===== src/rtl/jstk_spi_reader.sv =====
// SPI mode-0 master that polls the PmodJSTK every POLL_PERIOD cycles and
// publishes the raw X/Y stick position and button bits from a 5-byte frame.
module jstk_spi_reader #(
  parameter int unsigned CLK_DIV     = 50,
  parameter int unsigned SS_SETUP    = 1500,
  parameter int unsigned BYTE_GAP    = 1000,
  parameter int unsigned POLL_PERIOD = 100000
) (
  input  logic       CLK,
  input  logic       RST,
  input  logic [1:0] led_cmd,
  input  logic       MISO,
  output logic       SS,
  output logic       SCLK,
  output logic       MOSI,
  output logic [9:0] x_pos,
  output logic [9:0] y_pos,
  output logic [2:0] buttons,
  output logic       sample_valid,
  output logic       busy
);

  localparam int unsigned MAX_A   = (CLK_DIV > SS_SETUP) ? CLK_DIV : SS_SETUP;
  localparam int unsigned MAX_B   = (BYTE_GAP > POLL_PERIOD) ? BYTE_GAP : POLL_PERIOD;
  localparam int unsigned MAX_CNT = (MAX_A > MAX_B) ? MAX_A : MAX_B;
  localparam int unsigned CNT_W   = $clog2(MAX_CNT + 1);

  localparam logic [CNT_W-1:0] POLL_LAST  = CNT_W'(POLL_PERIOD - 1);
  localparam logic [CNT_W-1:0] SETUP_LAST = CNT_W'(SS_SETUP - 1);
  localparam logic [CNT_W-1:0] DIV_LAST   = CNT_W'(CLK_DIV - 1);
  localparam logic [CNT_W-1:0] GAP_LAST   = CNT_W'(BYTE_GAP - 1);

  typedef enum logic [2:0] {
    ST_IDLE,
    ST_SETUP,
    ST_SHIFT,
    ST_GAP,
    ST_DONE
  } state_e;

  state_e           state_q, state_d;
  logic [CNT_W-1:0] cnt_q, cnt_d;
  logic [2:0]       bit_q, bit_d;
  logic [2:0]       byte_q, byte_d;
  logic [6:0]       tx_q, tx_d;
  logic [7:0]       rx_q, rx_d;
  logic [1:0]       led_q, led_d;
  logic [7:0]       x_lo_q, x_lo_d, y_lo_q, y_lo_d;
  logic [1:0]       x_hi_q, x_hi_d, y_hi_q, y_hi_d;
  logic [9:0]       x_q, x_d, y_q, y_d;
  logic [2:0]       btn_q, btn_d;
  logic             ss_q, ss_d, sclk_q, sclk_d, mosi_q, mosi_d;
  logic             valid_q, valid_d, busy_q, busy_d;

  // State and datapath registers; reset aborts any transaction in flight.
  always_ff @(posedge CLK) begin
    if (RST) begin
      state_q <= ST_IDLE;
      cnt_q   <= '0;
      bit_q   <= '0;
      byte_q  <= '0;
      tx_q    <= '0;
      rx_q    <= '0;
      led_q   <= '0;
      x_lo_q  <= '0;
      x_hi_q  <= '0;
      y_lo_q  <= '0;
      y_hi_q  <= '0;
      x_q     <= '0;
      y_q     <= '0;
      btn_q   <= '0;
      ss_q    <= 1'b1;
      sclk_q  <= 1'b0;
      mosi_q  <= 1'b0;
      valid_q <= 1'b0;
      busy_q  <= 1'b0;
    end else begin
      state_q <= state_d;
      cnt_q   <= cnt_d;
      bit_q   <= bit_d;
      byte_q  <= byte_d;
      tx_q    <= tx_d;
      rx_q    <= rx_d;
      led_q   <= led_d;
      x_lo_q  <= x_lo_d;
      x_hi_q  <= x_hi_d;
      y_lo_q  <= y_lo_d;
      y_hi_q  <= y_hi_d;
      x_q     <= x_d;
      y_q     <= y_d;
      btn_q   <= btn_d;
      ss_q    <= ss_d;
      sclk_q  <= sclk_d;
      mosi_q  <= mosi_d;
      valid_q <= valid_d;
      busy_q  <= busy_d;
    end
  end

  // Next-state and registered-output logic.
  always_comb begin
    state_d = state_q;
    cnt_d   = cnt_q;
    bit_d   = bit_q;
    byte_d  = byte_q;
    tx_d    = tx_q;
    rx_d    = rx_q;
    led_d   = led_q;
    x_lo_d  = x_lo_q;
    x_hi_d  = x_hi_q;
    y_lo_d  = y_lo_q;
    y_hi_d  = y_hi_q;
    x_d     = x_q;
    y_d     = y_q;
    btn_d   = btn_q;
    ss_d    = ss_q;
    sclk_d  = sclk_q;
    mosi_d  = mosi_q;
    valid_d = 1'b0;

    case (state_q)
      ST_IDLE: begin
        ss_d   = 1'b1;
        sclk_d = 1'b0;
        mosi_d = 1'b0;
        if (cnt_q == POLL_LAST) begin
          state_d = ST_SETUP;
          cnt_d   = '0;
          ss_d    = 1'b0;
          led_d   = led_cmd;
        end else begin
          cnt_d = CNT_W'(cnt_q + 1'b1);
        end
      end
      ST_SETUP: begin
        if (cnt_q == SETUP_LAST) begin
          // Byte0 is {6'b100000, led}: MSB goes out now, the rest is queued.
          state_d = ST_SHIFT;
          cnt_d   = '0;
          byte_d  = '0;
          bit_d   = '0;
          mosi_d  = 1'b1;
          tx_d    = {5'b00000, led_q};
        end else begin
          cnt_d = CNT_W'(cnt_q + 1'b1);
        end
      end
      ST_SHIFT: begin
        if (cnt_q == DIV_LAST) begin
          cnt_d = '0;
          if (!sclk_q) begin
            sclk_d = 1'b1;
            rx_d   = {rx_q[6:0], MISO};
          end else begin
            sclk_d = 1'b0;
            if (bit_q == 3'd7) begin
              mosi_d = 1'b0;
              case (byte_q)
                3'd0:    x_lo_d = rx_q;
                3'd1:    x_hi_d = rx_q[1:0];
                3'd2:    y_lo_d = rx_q;
                3'd3:    y_hi_d = rx_q[1:0];
                default: ;
              endcase
              if (byte_q == 3'd4) begin
                state_d = ST_DONE;
                ss_d    = 1'b1;
                x_d     = {x_hi_q, x_lo_q};
                y_d     = {y_hi_q, y_lo_q};
                btn_d   = rx_q[2:0];
                valid_d = 1'b1;
              end else begin
                state_d = ST_GAP;
              end
            end else begin
              bit_d  = 3'(bit_q + 3'd1);
              mosi_d = tx_q[6];
              tx_d   = {tx_q[5:0], 1'b0};
            end
          end
        end else begin
          cnt_d = CNT_W'(cnt_q + 1'b1);
        end
      end
      ST_GAP: begin
        if (cnt_q == GAP_LAST) begin
          state_d = ST_SHIFT;
          cnt_d   = '0;
          byte_d  = 3'(byte_q + 3'd1);
          bit_d   = '0;
          tx_d    = '0;
          mosi_d  = 1'b0;
        end else begin
          cnt_d = CNT_W'(cnt_q + 1'b1);
        end
      end
      ST_DONE: begin
        state_d = ST_IDLE;
        cnt_d   = '0;
        ss_d    = 1'b1;
      end
      default: begin
        state_d = ST_IDLE;
        cnt_d   = '0;
        ss_d    = 1'b1;
        sclk_d  = 1'b0;
        mosi_d  = 1'b0;
      end
    endcase

    busy_d = (state_d != ST_IDLE);
  end

  assign SS           = ss_q;
  assign SCLK         = sclk_q;
  assign MOSI         = mosi_q;
  assign x_pos        = x_q;
  assign y_pos        = y_q;
  assign buttons      = btn_q;
  assign sample_valid = valid_q;
  assign busy         = busy_q;

endmodule

===== config.mk =====
export PLATFORM = asap7
export DESIGN_NAME = jstk_spi_reader
export DESIGN_NICKNAME = d
export VERILOG_FILES = /design/src/rtl/jstk_spi_reader.sv
export SDC_FILE = /design/constraint.sdc
export NUM_CORES = 1
export LEC_CHECK = 0
export ABC_AREA = 1
export BUFFER_PORTS_ARGS = -buffer_cell BUFx2_ASAP7_75t_R
export CORE_ASPECT_RATIO = 0.6
export CORE_UTILIZATION = 60
export CORNER = WC
export DETAILED_ROUTE_END_ITERATION = 12
export PLACE_DENSITY_LB_ADDON = 0.1
export REMOVE_ABC_BUFFERS = 1
export SYNTH_ARGS = -nofsm -noshare
export SYNTH_HDL_FRONTEND = slang
export SYNTH_SLANG_ARGS = --single-unit

===== constraint.sdc =====
# times in ps, capacitances in fF
create_clock -name CLK -period 478 [get_ports CLK]
set_input_delay 23.9 -clock CLK [delete_from_list [all_inputs] [get_ports CLK]]
set_output_delay 23.9 -clock CLK [all_outputs]
set_load 3 [all_outputs]

==> run metrics <==
Yosys reg bits 91; Final ANT Viol Nets 0; Worst VDD drop 1.43 mV; CP cell instances INVx3 > NAND2x2 > NOR2x1 > INVx2 > NOR2x1 > AOI21x1 > BUFx2 > NOR3x1 > BUFx6f > NAND3x1 > AOI21x1; row count 31; maxcap violations 0; largest family of logic cells by synthesized area simple AND/OR/NAND/NOR gates; Avg Vias per Cell 6.91; clk buf depth 2; first drt pass iteration count 4; CP max stage cell DFFHQNx1; routed wl M4 106 microns; Placer Congestion 0.571; hold_sp RST; critical path type reg -> reg; DR iter-0 viols 98; post-layout power 318 uW; Overall Global Routing Usage 0.0881; status completed; DIE HEIGHT 10.5 microns; Yosys cell types 34; H-Tree Depth 3; largest net degree at the start of global routing 59; top cell type's share of synthesized area 0.367; Routed WL 1190 microns; register area share after synthesis 0.367; WHS 17.3 ps; CTS Root Cell BUFx4; final hold vios 0; Clock Latency Late Sink 97 ps; CP Capture Type register; post-synthesis instance area 72.3 sq um; Synth area leader DFFHQNx1; Synth Flop Type DFFHQNx1; Avg Cell Area, Syn 0.129 sq um; IO Port Bufs 32; critical path's largest stage delay approximately 120 ps; Hold Path Depth 4; gate count of the mapped netlist 562; Pleak 1020 nW; Tcrit/Tclk final 0.962; Synth area leaders DFFHQNx1, AOI21x1, NAND3x1; cts bufs inserted 9; CP startpoint kind register; XOR/XNOR Fraction of Synth Area 0.0222; Reg clk slew, reported paths 43 ps; Slew headroom 0.231; full die area roughly 170 sq um; Worst R2R Setup Slack around 18 ps; DRT M2 WL 536 microns; ant diodes 0; Ports 33; WL per Instance 1.76 microns; unrepaired setup endpoints after global routing no; layout cell share with drive strength beyond 1 0.256; global-route wire length before repair 1970 microns; Max Clock Skew 7.87 ps; r2r startpoint cnt_q[5]$_SDFF_PP0_; post-synthesis compound-gate area fraction 0.204; crit path time final about 460 ps; final setup fails 0; power density over the cells 4020 mW/mm^2; Register-to-Register Path Depth 11; cell with the most instances after synthesis DFFHQNx1; Initial Util 0.613; FF-to-FF End bit_q[1]$_SDFFE_PP0P_; Slew @ Worst Pin 246 ps; vias in the first global route 4230; Final #Nets 616; worst min-delay path class in -> reg; hold worst-path end cnt_q[11]$_SDFF_PP0_; M3 WL around 520 microns; Pins Over Slew Limit 0; simple-gate portion of the synthesized area 0.314; Die Wd 16.2 microns; Area Growth Syn to Fin 9.26%; post-DP HPWL around 850 microns; Data arrival, critical path 530 ps; async set-reset flop share out of synthesis 0; grt ovf 0; Post-synth top cells DFFHQNx1, INVx1, AOI21x1; Peak Freq 2180 MHz; total vias in the final route 4686; core area 118 sq um; Worst EP required 548 ps; clock sinks between 90 and 100; DRC Markers 0; synthesized-area fraction occupied by adder cells 0; YS warnings 1; crit-path max FO 11; CTS tree done
-- routing by layer --
layer / share of wire / vias up / GRT usage
M1: - / 1917 / -
M2: 0.45 / 2542 / 0.229
M3: 0.44 / 200 / 0.153
M4: 0.089 / 27 / 0.0295
M5: 0.019 / 0 / 0.0209
M6: 0 / 0 / 0
M7: 0 / - / 0
-- per-stage QoR --
stage / worst slack, ps / utilization / instances / cell area (sq um) / TNS (ps)
floorplan: -98.6 / - / 534 / 69.7 / -2477
global placement: 27.0 / 0.644 / 652 / 76.0 / 0
detailed placement: 13.9 / 0.644 / 652 / 76.0 / 0
CTS: 6.64 / 0.667 / 675 / 78.7 / 0
global route: 2.83 / 0.669 / 678 / 79.0 / 0
finish: 18.4 / 0.669 / 678 / 79.0 / 0
-- worst max-delay path by stage --
stage / endpoint / startpoint / slack (ps) / cells past startpoint
floorplan: x_hi_q[0]$_SDFFE_PP0P_ / cnt_q[0]$_SDFF_PP0_ / -99 / 7
global placement: busy$_SDFF_PP0_ / cnt_q[0]$_SDFF_PP0_ / 27 / 7
detailed placement: busy$_SDFF_PP0_ / cnt_q[0]$_SDFF_PP0_ / 14 / 7
CTS: busy$_SDFF_PP0_ / cnt_q[0]$_SDFF_PP0_ / 7 / 7
global route: bit_q[0]$_SDFFE_PP0P_ / cnt_q[1]$_SDFF_PP0_ / 3 / 8
finish: bit_q[1]$_SDFFE_PP0P_ / cnt_q[5]$_SDFF_PP0_ / 18 / 11
-- layout make-up --
class / instances / area, sq um
flip-flops and latches: 91 / 26.5
inverters: 89 / 4.13
fillers: 595 / 39.0
repair buffers: 66 / 5.25
clock inverters: 2 / 0.233
clock buffers: 14 / 2.00
multi-input cells: 354 / 39.0
well taps: 62 / 1.81
-- cell usage in the layout, fill, tap and decap left out, types with 2 or more instances in the layout --
cell type   n
AOI21x1    63
INVx1      78
NAND3x1    38
DFFHQNx1   91
BUFx5       3
AND2x2      9
AND3x2      2
BUFx4      10
NOR2x2     16
NAND2x1    42
BUFx3       4
BUFx10      2
NOR2x1     30
AND3x1     27
BUFx6f      3
OAI21x1    15
NOR3x1      5
BUFx4f      2
INVx2       7
BUFx2      55
AO21x1     36
INVx6       2
OA21x2     19
OR3x1      29
INVx3       3
XOR2x2      9
NAND2x2     4
-- report_power, final --
part / switching, mW / internal [mW]
Clock: 0.0623 / 0.0651
Combinational: 0.00702 / 0.00465
Sequential: 0.000880 / 0.177
Total: 0.0702 / 0.246
-- cells by family after synthesis --
logic type	count (synthesis)
compound gates	137
xor+xnor	10
buf+inv	117
flops	91
simple gates	207
-- worst max-delay path, delay by kind of cell, from the launching register on --
family,cells,cell delay [ps]
and+or+nand+nor,5,120
buffers and inverters,4,137
DFF,1,117
AOI/OAI and AO/OA,2,54
-- repair_timing --
action | 4_1_cts | 5_1_grt
setup buffers | 0 | 2
endpoints found under the setup margin | 0 | 4
endpoints found under the hold margin | 9 | 1
hold buffers | 7 | 1
gates resized for setup | 0 | 1
-- registers in the layout, indices dropped and copies added, names as in the netlist, 2 cells and up --
signal / count
bit_q: 3
cnt_q: 17
x_hi_q: 2
buttons: 3
state_q: 3
led_q: 2
byte_q: 3
y_hi_q: 2
x_pos: 10
y_pos: 10
x_lo_q: 8
y_lo_q: 8
rx_q: 8
tx_q: 7
Note: power is estimated with default switching activity, not from simulation.
